## src/rtl/prism_input_filter.sv

```systemverilog
// PRISM input filter: per-channel two-flop synchronizer plus a counter-based
// debouncer, with edge pulses, sticky edge flags and a level edge interrupt.
// The register map packs per-channel fields into 8-bit slots, so WIDTH and
// CNT_W must both stay at or below 8.

// One debounced channel: synchronizer, stability counter, edge pulses.
module prism_input_filter_lane #(
    parameter int CNT_W = 4
) (
    input  logic             clk,
    input  logic             rst,
    input  logic             raw,
    input  logic [CNT_W-1:0] thr_m1,
    output logic             filt,
    output logic             rise,
    output logic             fall
);

    logic             s1;
    logic             s2;
    logic [CNT_W-1:0] cnt;
    logic             differ;
    logic             hit;

    assign differ = (s2 != filt);
    // A lowered threshold can leave cnt above thr_m1; >= still fires then.
    assign hit    = (cnt >= thr_m1);

    // Synchronize, then count disagreeing cycles until the threshold is met.
    always_ff @(posedge clk) begin
        if (rst) begin
            s1   <= 1'b0;
            s2   <= 1'b0;
            filt <= 1'b0;
            cnt  <= '0;
            rise <= 1'b0;
            fall <= 1'b0;
        end else begin
            s1   <= raw;
            s2   <= s1;
            rise <= 1'b0;
            fall <= 1'b0;
            if (!differ) begin
                cnt <= '0;
            end else if (hit) begin
                filt <= s2;
                cnt  <= '0;
                rise <= s2;
                fall <= ~s2;
            end else begin
                cnt <= cnt + 1'b1;
            end
        end
    end

endmodule

module prism_input_filter #(
    parameter int WIDTH = 8,
    parameter int CNT_W = 4
) (
    input  logic             clk,
    input  logic             rst,
    input  logic [WIDTH-1:0] in_raw,
    input  logic [5:0]       address,
    input  logic [31:0]      data_in,
    input  logic [1:0]       data_write_n,
    output logic [31:0]      data_out,
    output logic [WIDTH-1:0] filt_out,
    output logic [WIDTH-1:0] rise,
    output logic [WIDTH-1:0] fall,
    output logic             edge_irq
);

    localparam logic [5:0] ADDR_CTRL   = 6'h30;
    localparam logic [5:0] ADDR_STATUS = 6'h34;

    logic [CNT_W-1:0] thr;
    logic [CNT_W-1:0] thr_m1;
    logic [WIDTH-1:0] irq_en_rise;
    logic [WIDTH-1:0] irq_en_fall;
    logic [WIDTH-1:0] rise_flg;
    logic [WIDTH-1:0] fall_flg;
    logic             wr;
    logic             wr_ctrl;
    logic             wr_stat;
    logic [WIDTH-1:0] clr_rise;
    logic [WIDTH-1:0] clr_fall;

    assign wr       = (data_write_n == 2'b10);
    assign wr_ctrl  = wr && (address == ADDR_CTRL);
    assign wr_stat  = wr && (address == ADDR_STATUS);
    assign clr_rise = wr_stat ? data_in[0 +: WIDTH] : '0;
    assign clr_fall = wr_stat ? data_in[8 +: WIDTH] : '0;

    // Threshold 0 behaves like 1; lanes compare cnt against N-1.
    assign thr_m1 = (thr == '0) ? '0 : thr - 1'b1;

    genvar i;
    generate
        for (i = 0; i < WIDTH; i++) begin : g_lane
            prism_input_filter_lane #(.CNT_W(CNT_W)) u_lane (
                .clk    (clk),
                .rst    (rst),
                .raw    (in_raw[i]),
                .thr_m1 (thr_m1),
                .filt   (filt_out[i]),
                .rise   (rise[i]),
                .fall   (fall[i])
            );
        end
    endgenerate

    // CTRL register: shared threshold and interrupt enables.
    always_ff @(posedge clk) begin
        if (rst) begin
            thr         <= '0;
            irq_en_rise <= '0;
            irq_en_fall <= '0;
        end else if (wr_ctrl) begin
            thr         <= data_in[CNT_W-1:0];
            irq_en_rise <= data_in[8 +: WIDTH];
            irq_en_fall <= data_in[16 +: WIDTH];
        end
    end

    // Sticky edge flags: a pulse in the same cycle as a W1C wins.
    always_ff @(posedge clk) begin
        if (rst) begin
            rise_flg <= '0;
            fall_flg <= '0;
        end else begin
            rise_flg <= (rise_flg & ~clr_rise) | rise;
            fall_flg <= (fall_flg & ~clr_fall) | fall;
        end
    end

    // Combinational, side-effect-free register read mux.
    always_comb begin
        data_out = '0;
        case (address)
            ADDR_CTRL: begin
                data_out[CNT_W-1:0]   = thr;
                data_out[8 +: WIDTH]  = irq_en_rise;
                data_out[16 +: WIDTH] = irq_en_fall;
            end
            ADDR_STATUS: begin
                data_out[0 +: WIDTH]  = rise_flg;
                data_out[8 +: WIDTH]  = fall_flg;
                data_out[16 +: WIDTH] = filt_out;
            end
            default: data_out = '0;
        endcase
    end

    assign edge_irq = |((rise_flg & irq_en_rise) | (fall_flg & irq_en_fall));

endmodule

```

## config.mk

```make
export PLATFORM = asap7
export DESIGN_NAME = prism_input_filter
export DESIGN_NICKNAME = d
export VERILOG_FILES = /design/src/rtl/prism_input_filter.sv
export SDC_FILE = /design/constraint.sdc
export NUM_CORES = 1
export LEC_CHECK = 0
export BUFFER_PORTS_ARGS = -buffer_cell BUFx2_ASAP7_75t_R
export CAP_MARGIN = 25
export CELL_PAD_IN_SITES_DETAIL_PLACEMENT = 2
export CELL_PAD_IN_SITES_GLOBAL_PLACEMENT = 2
export CORE_AREA = 1 1 10.9 20.9
export CORNER = TC
export DETAILED_ROUTE_END_ITERATION = 8
export DIE_AREA = 0 0 11.9 21.9
export MAX_ROUTING_LAYER = M5
export PLACE_DENSITY = 0.95
export REMOVE_ABC_BUFFERS = 1
export SYNTH_ARGS = -nofsm -noshare
export SYNTH_HDL_FRONTEND = slang
export SYNTH_HIERARCHICAL = 1
export SYNTH_MINIMUM_KEEP_SIZE = 0
export SYNTH_SLANG_ARGS = --single-unit
```

## constraint.sdc

```tcl
# times in ps, capacitances in fF
create_clock -name clk -period 570 [get_ports clk]
set_input_delay 57 -clock clk [delete_from_list [all_inputs] [get_ports clk]]
set_output_delay 57 -clock clk [all_outputs]
set_load 5 [all_outputs]
```

==> impl_metrics.py, run 1 <==
metrics = {
    "worst_setup_path": {
        "cp-start-kind": "register",
        "critPathCaptureType": "register",
        "crit_chain": "INVx1 > AND4x1 > AO21x1 > OR2x2 > MAJx2 > AND4x2 > AND3x1",
        "crit_family": "simple AND/OR/NAND/NOR gates",
        "path_max_fanout": 16,
        "critPathMaxStageDelay_ps": 93,
        "critPathKind": "reg2reg",
        "crit_arrival_ps": 445,
        "cp.required_ps": 625,
        "cpMaxStageDelayCell": "AO21x1",
        "crit_buf_inv": 1,
    },
    "sta": {
        "drv_slew": 0,
        "rsz0062_at_grt": "false",
        "tightest_slew_ps": 243,
        "fin_crit_ps": 390,
        "tns_ps": 0,
        "max-slew-margin-rel_pct": 24.0,
        "timing.fmax_mhz": 2560,
        "fin_crit_sh_pct": 68.5,
        "hold_viol_final": 0,
        "setup_viol": 0,
        "clock_skew_ps": 5.47,
    },
    "drt": {
        "ant_nets": 0,
        "dr_wl_m4_um": 160,
        "drt_pass1_iterations": 4,
        "wl_per_cell_um": 2.32,
        "vias": 5292,
        "wirelength_m2_um": 712,
        "wl_m3_um": 955,
        "viasPerCell": 6.61,
        "drt-initial-drc-count": 135,
        "wirelength_um": 1860,
        "drc": 0,
    },
    "synth": {
        "synth-compound-area-share_pct": 16.9,
        "synth.top_cells.by_area": "DFFHQNx1 (41%), OA211x2 (7.4%), AND2x2 (6.6%)",
        "synth.most_common_cell": "DFFHQNx1",
        "yosysWarnings": 40,
        "synthSimpleGateAreaFrac_pct": 23.5,
        "synth_comb_area_leader": "simple AND/OR/NAND/NOR gates",
        "yosys_most_used_dff": "DFFHQNx1",
        "syn_inst": 561,
        "synth_cell_types": 27,
        "synthAdderAreaFrac_pct": 1.38,
        "yosys.area.top_type": "DFFHQNx1",
        "ys_seq_elements": 108,
        "ys_seq_area_share_pct": 41.4,
        "yosysTopAreaCellShare_pct": 41.4,
        "netlist_top_cells_count": "DFFHQNx1 (108), INVx1 (89), AND2x2 (57)",
        "ys_async_sr_fraction_pct": 0,
        "synth-xor-area-share_pct": 8.74,
        "synth_area_sq_um": 76.1,
        "synth_area_per_cell_sq_um": 0.136,
    },
    "clock_tree": {
        "numCtsBuffers": 9,
        "path_clk_slew_ps": 31,
        "root_buffer": "BUFx4",
        "cts-htree-levels": 3,
        "hold_buffers": 0,
        "clk_latency_ps": 68,
        "postCtsSetupRepairBufs": 0,
        "cts_tree": "built",
        "post_cts_resized": 0,
        "cts_buffer_depth": 2,
        "clkSinkCount": 108,
    },
    "layout": {
        "drive_gt1_share_pct": 44.7,
        "fill_cells": 1207,
        "antenna-diode-count": 0,
        "fin_area_sq_um": 87.5,
        "multi_input_area_sq_um": 38.5,
        "seqCellArea_sq_um": 31.5,
        "synthToLayoutAreaGrowth_pct": 15.0,
        "nets": 700,
    },
    "placed_design": {
        "port_buffers": 90,
        "gp_congestion": 0.587,
        "hpwl_um": 1350,
        "postPlaceCellArea_sq_um": 85.1,
    },
    "global_routing": {
        "grt_overflow": 0,
        "grt_max_degree": 36,
        "grt_pass1_wl_um": 2810,
        "grt_pass1_vias": 5285,
        "grtUsageTotal_pct": 11.2,
    },
    "run_status": {
        "status": "finished clean",
    },
    "die": {
        "pin_count": 107,
        "dieArea_sq_um": 261,
        "initial_utilization_pct": 39.3,
        "core-area_sq_um": 194,
        "die_h_um": 21.9,
        "die_x_um": 11.9,
        "rows": 73,
    },
    "min_path": {
        "holdCritPathClass": "in2reg",
    },
    "power_and_ir_drop": {
        "powerDensity_nw_per_um2": 4590,
        "total_power_uw": 401,
        "ir_drop_uv": 1410,
        "leakage_uw": 0.0839,
    },
    "run": {
        "max_cap_viol_count": 0,
    },
}
## metal layers
layer / up-vias / global-route usage, % / share of wire (%)
M7: - / - / 0
M6: 0 / - / 0
M5: 0 / 1.72 / 1.6
M4: 31 / 2.26 / 8.6
M3: 256 / 18.5 / 51
M2: 2962 / 19.1 / 38
M1: 2043 / - / -
## power breakdown
part	leakage (uW)	total, uW	switching (uW)	internal [uW]
sequential	0.0238	231	3.42	227
combinational	0.0576	36.3	20.9	15.4
clock	0.00247	134	77.9	56.2
## stage by stage
stage	hold slack, ps	utilization, %	instances	setup WS [ps]
2_1_floorplan	47.7	-	542	226
3_3_place_gp	49.4	43.9	779	171
3_5_place_dp	49.6	43.9	779	169
4_1_cts	0.250	44.9	795	178
5_1_grt	0.672	45.2	801	163
6_report	4.90	45.2	801	180
## registers in the layout (all words and copies together) (netlist names)
signal              flops
g_lane.u_lane/s1        8
irq_en_rise             8
irq_en_fall             8
g_lane.u_lane/cnt      32
g_lane.u_lane/s2        8
g_lane.u_lane/rise      8
thr                     4
rise_flg                8
g_lane.u_lane/filt      8
g_lane.u_lane/fall      8
fall_flg                8
## kinds of logic (layout without fill, tap and decap cells)
| group | Yosys count | after routing |
|---|---|---|
| other | 1 | 8 |
| flip-flops | 108 | 108 |
| AND/OR/NAND/NOR | 190 | 190 |
| buffers and inverters | 115 | 202 |
| XOR/XNOR | 40 | 40 |
| adder cells (fa/ha/maj) | 8 | 8 |
| AO/OA/AOI/OAI | 99 | 99 |
## cell usage in the layout, fill, tap and decap left out, types with 3 or more instances in the layout
cell type	instances
TIELOx1	8
DFFHQNx1	108
AND3x1	10
OR4x1	16
OA211x2	48
AND2x2	57
MAJx2	8
AND4x2	24
NAND2x1	23
BUFx4	9
NOR2x1	15
OR2x2	9
BUFx2	98
AOI221x1	16
AO21x1	10
XNOR2x1	16
AND4x1	3
OR3x1	30
OA22x2	8
OAI21x1	16
XOR2x2	24
INVx1	89
## layout make-up
class	count	share of cell area [%]
flip-flops and latches	108	36.0
repair buffers	97	8.10
inverters	89	4.45
multi-input cells	337	44.0
well taps	146	4.87
clock buffers	13	1.85
clock inverters	3	0.367
tie cells	8	0.400
## final timing paths
check                                    startpoint                      end  slack, ps  cells after the start
worst min register to register  g_lane[6].u_lane/s1      g_lane[6].u_lane/s2         49                      1
worst max-delay path                         thr[3]  g_lane[3].u_lane/cnt[2]        180                      7
worst min-delay path                      in_raw[1]      g_lane[1].u_lane/s1          5                      2
worst max register to register               thr[3]  g_lane[3].u_lane/cnt[2]        180                      7
Power figures use the tool's default switching activity.
==> inputs of run 2 (changes only) <==
Settings changed: CORE_AREA 1 1 10.9 20.9 to 1 1 11.9 22.8, DIE_AREA 0 0 11.9 21.9 to 0 0 12.9 23.8, PLACE_DENSITY 0.95 to 0.86.
Clock period 570 ps to 357 ps, I/O delays scaled along.
==> impl_metrics.py, run 2 (synthesized netlist as in run 1, its figures left out) <==
metrics = {
    "power_and_ir_drop": {
        "ir_drop_uv": 3460,
        "leakage_uw": 0.0860,
        "powerDensity_nw_per_um2": 7540,
        "total_power_uw": 673,
    },
    "worst_setup_path": {
        "rr_endpoint": "g_lane[7].u_lane/rise",
        "cp-start-kind": "register",
        "path_max_fanout": 16,
        "rr_startpoint": "thr[3]",
        "crit_arrival_ps": 380,
        "critPathKind": "reg2reg",
        "cp.required_ps": 401,
        "critPathCaptureType": "register",
        "rr_worst_depth": 8,
        "reg2reg_slack_ps": 21,
    },
    "placed_design": {
        "port_buffers": 90,
        "gp_congestion": 0.596,
        "hpwl_um": 1470,
    },
    "sta": {
        "fin_crit_sh_pct": 94.0,
        "hold_viol_final": 0,
        "setup_viol": 0,
        "rsz0062_at_grt": "false",
        "tns_ps": 0,
        "timing.fmax_mhz": 2980,
        "fin_crit_ps": 336,
        "tightest_slew_ps": 141,
        "drv_slew": 0,
        "max-slew-margin-rel_pct": 55.8,
        "clock_skew_ps": 4.12,
    },
    "die": {
        "pin_count": 107,
        "initial_utilization_pct": 32.5,
        "dieArea_sq_um": 307,
        "rows": 80,
        "core-area_sq_um": 234,
        "die_x_um": 12.9,
        "die_h_um": 23.8,
    },
    "min_path": {
        "holdPathEnd": "rise_flg[4]",
        "holdCritPathClass": "in2reg",
        "hp-start": "data_in[4]",
        "min_path_cells": 3,
    },
    "clock_tree": {
        "path_clk_slew_ps": 19,
        "root_buffer": "BUFx8",
        "clkSinkCount": 108,
        "cts_tree": "built",
        "cts-htree-levels": 3,
        "numCtsBuffers": 9,
        "cts_buffer_depth": 2,
        "clk_latency_ps": 57,
    },
    "drt": {
        "drt_pass1_iterations": 3,
        "viasPerCell": 6.23,
        "vias": 5127,
        "wirelength_um": 1840,
        "ant_nets": 0,
        "drt-initial-drc-count": 65,
        "wl_per_cell_um": 2.24,
        "drc": 0,
    },
    "global_routing": {
        "grt_overflow": 0,
        "grt_pass1_vias": 5429,
        "grt_max_degree": 28,
        "grtUsageTotal_pct": 9.71,
        "grt_pass1_wl_um": 2840,
    },
    "layout": {
        "regMostFlops": "g_lane.u_lane/cnt",
        "final_common_cell": "DFFHQNx1",
        "mostFrequentLayoutCells": "DFFHQNx1 (108), BUFx2 (100), INVx1 (89)",
        "drive_gt1_share_pct": 45.6,
        "antenna-diode-count": 0,
        "largest_reg_flops": 32,
        "synthToLayoutAreaGrowth_pct": 17.1,
        "nets": 708,
    },
    "run_status": {
        "status": "finished clean",
    },
    "run": {
        "max_cap_viol_count": 0,
    },
}
[run 2: what timing repair did]
item | CTS | global route
gates resized for setup | 0 | 1
hold endpoints to repair | 8 | 0
hold buffers | 8 | 0
setup buffers | 0 | 0
setup endpoints to repair | 0 | 2
[run 2: report_power, final]
group | switching [uW] | internal [uW] | leakage [uW] | total [uW]
logic | 33.4 | 25.5 | 0.0590 | 58.9
registers | 5.33 | 365 | 0.0238 | 370
clock network | 120 | 123 | 0.00324 | 243
[run 2: per-stage QoR]
stage	hold WS (ps)	util (%)	setup slack (ps)	cells	area, sq um
CTS	8.31	38.0	8.54	823	89.1
global route	8.06	38.0	11.8	823	89.1
detailed placement	49.2	36.7	4.87	799	86.1
global placement	49.1	36.7	17.1	799	86.1
finish	10.1	38.0	21.4	823	89.1
floorplan	31.2	-	12.8	542	74.2
[run 2: cell type report]
cell class                 instances  area [sq um]
sequential                       108          31.5
tap                              160          4.67
tie                                8         0.350
fill                            1418           145
clock buffer                      14          2.25
multi-input combinational        337          38.5
clock inverter                     2         0.175
timing repair buffer             105          7.81
inverter                          89          3.89
[run 2: metal layers]
| metal | vias up | wire length, um | track usage, % |
|---|---|---|---|
| M1 | 2057 | - | - |
| M2 | 2817 | 615 | 13.5 |
| M3 | 191 | 1030 | 17.4 |
| M4 | 62 | 114 | 2.07 |
| M5 | 0 | 85 | 2.87 |
| M6 | 0 | 0 | - |
| M7 | - | 0 | - |
[run 2: worst max path at each step]
stage	to	from	depth (start not counted)
2_1_floorplan	g_lane[0].u_lane/cnt[2]	thr[3]	7
3_3_place_gp	g_lane[7].u_lane/rise	thr[0]	7
3_5_place_dp	g_lane[7].u_lane/rise	thr[0]	7
4_1_cts	g_lane[7].u_lane/rise	thr[1]	7
5_1_grt	g_lane[7].u_lane/cnt[2]	thr[3]	8
6_report	g_lane[7].u_lane/rise	thr[3]	8
[run 2: worst max-delay path: stages (launching register included)]
cell,delay [ps]
DFFHQNx1,69
INVx1,21
AND4x1,20
AO21x1,23
BUFx3,38
XNOR2x1,32
OR4x1,50
NAND2x1,26
AND4x2,38
==> inputs of run 3 (changes only) <==
Settings changed: CELL_PAD_IN_SITES_DETAIL_PLACEMENT 2 to default, CELL_PAD_IN_SITES_GLOBAL_PLACEMENT 2 to default, CORE_AREA 1 1 11.9 22.8 to 1 1 9.8 18.6, CTS_CLUSTER_DIAMETER from default to 50, DIE_AREA 0 0 12.9 23.8 to 0 0 10.8 19.6, PLACE_DENSITY 0.86 to 0.87.
==> impl_metrics.py, run 3 (synthesized netlist as in run 1, its figures left out) <==
metrics = {
    "worst_setup_path": {
        "endpoint": "g_lane[6].u_lane/fall",
        "path_max_fanout": 16,
        "cp_num_cells": 7,
        "rr_startpoint": "thr[1]",
        "rr_endpoint": "g_lane[6].u_lane/fall",
        "reg2reg_slack_ps": 15,
        "cp.required_ps": 411,
        "crit_family": "simple AND/OR/NAND/NOR gates",
        "critPathMaxStageDelay_ps": 71,
        "rr_worst_depth": 7,
        "cp-start-kind": "register",
        "startpoint": "thr[1]",
        "critPathCaptureType": "register",
        "crit_arrival_ps": 396,
        "cpMaxStageDelayCell": "DFFHQNx1",
        "crit_buf_inv": 0,
        "critPathKind": "reg2reg",
        "path_common_cell": "NAND2x1",
        "crit_chain": "NAND2x1 > AOI21x1 > AO21x1 > OA211x2 > OR4x1 > NAND2x1 > AND4x2",
    },
    "die": {
        "rows": 64,
        "dieArea_sq_um": 212,
        "die_h_um": 19.6,
        "initial_utilization_pct": 50.3,
        "die_x_um": 10.8,
        "pin_count": 107,
        "core-area_sq_um": 151,
    },
    "sta": {
        "tightest_slew_ps": 140,
        "drv_slew": 0,
        "tns_ps": 0,
        "fin_crit_ps": 342,
        "clock_skew_ps": 5.39,
        "whs_ps": 4.90,
        "max-slew-margin-rel_pct": 56.3,
        "timing.fmax_mhz": 2920,
        "hold_viol_final": 0,
        "fin_crit_sh_pct": 95.8,
        "setup_viol": 0,
        "rsz0062_at_grt": "false",
    },
    "drt": {
        "wl_per_cell_um": 1.92,
        "wl_m3_um": 889,
        "drt_pass1_iterations": 4,
        "viasPerCell": 6.50,
        "wirelength_um": 1570,
        "wirelength_m2_um": 464,
        "top_layer": "M5",
        "drc": 0,
        "dr_wl_m4_um": 121,
        "vias": 5292,
        "drt-initial-drc-count": 116,
        "ant_nets": 0,
    },
    "clock_tree": {
        "numCtsBuffers": 9,
        "path_clk_slew_ps": 31,
        "cts-htree-levels": 3,
        "postCtsSetupRepairBufs": 0,
        "cts_tree": "built",
        "post_cts_resized": 0,
        "clkSinkCount": 108,
        "cts_buffer_depth": 2,
        "hold_buffers": 27,
        "clk_latency_ps": 68,
        "root_buffer": "BUFx4",
    },
    "run_status": {
        "status": "finished clean",
    },
    "layout": {
        "largest_reg_flops": 32,
        "multi_input_area_sq_um": 38.5,
        "antenna-diode-count": 0,
        "mostFrequentLayoutCells": "BUFx2 (123), DFFHQNx1 (108), INVx1 (89)",
        "synthToLayoutAreaGrowth_pct": 17.2,
        "seqCellArea_sq_um": 31.5,
        "regMostFlops": "g_lane.u_lane/cnt",
        "post-route-util_pct": 59.0,
        "nets": 732,
        "fill_cells": 736,
        "drive_gt1_share_pct": 47.2,
        "final_common_cell": "BUFx2",
    },
    "global_routing": {
        "grt_pass1_vias": 5215,
        "grt_max_degree": 26,
        "grtUsageTotal_pct": 11.9,
        "grt_pass1_wl_um": 2460,
        "grt_overflow": 0,
    },
    "power_and_ir_drop": {
        "leakage_uw": 0.0865,
        "powerDensity_nw_per_um2": 6890,
        "ir_drop_uv": 2140,
    },
    "placed_design": {
        "gp_congestion": 0.618,
        "port_buffers": 90,
        "hpwl_um": 1230,
    },
    "run": {
        "max_cap_viol_count": 0,
    },
    "min_path": {
        "holdCritPathClass": "in2reg",
    },
}
## run 3: cell count changes in the layout (fill, tap and decap cells not counted), sizes merged
cell  before  now
INV       91   92
BUF      119  141
## run 3: per-layer routing
metal | vias up | global-route usage [%]
M4 | 79 | 2.12
M1 | 2105 | -
M2 | 2829 | 15.8
M6 | 0 | -
M3 | 279 | 21.7
M5 | 0 | 4.22
M7 | - | -
## run 3: worst min-delay path by stage
stage	from	endpoint	slack (ps)	cells after the start
after floorplan	rst	g_lane[0].u_lane/s2	31	1
after global placement	g_lane[1].u_lane/s1	g_lane[1].u_lane/s2	49	1
after detailed placement	g_lane[1].u_lane/s1	g_lane[1].u_lane/s2	49	1
after CTS	data_in[9]	fall_flg[1]	0.2	3
after global routing	data_in[14]	fall_flg[6]	0.3	3
final	data_in[14]	fall_flg[6]	5	3
## run 3: cell type report
class / count / share of cell area, %
Inverter: 89 / 4.36
Clock inverter: 3 / 0.278
Timing Repair Buffer: 129 / 10.9
Multi-Input combinational cell: 337 / 43.2
Sequential cell: 108 / 35.3
Clock buffer: 12 / 1.47
Tie cell: 8 / 0.392
Tap cell: 128 / 4.18
## run 3: stage by stage
step	power, uW	instances	instance area, sq um	setup slack (ps)
2_1_floorplan	419	542	74.2	12.8
3_3_place_gp	440	767	85.3	24.8
3_5_place_dp	441	767	85.3	18.4
4_1_cts	614	809	88.8	16.2
5_1_grt	628	814	89.2	2.56
6_report	615	814	89.2	14.9
## run 3: report_power, final
| part | internal [uW] | switching, uW | total (uW) | leakage, uW |
|---|---|---|---|---|
| Sequential | 363 | 5.37 | 369 | 0.0238 |
| Combinational | 29.0 | 34.0 | 63.0 | 0.0608 |
| Clock | 69.4 | 114 | 183 | 0.00187 |
## run 3: worst reg2reg max path: cells and delay by family (launching register included)
family	cells	stage delay [ps]
and+or+nand+nor	4	132
AOI/OAI and AO/OA	3	126
DFF	1	71
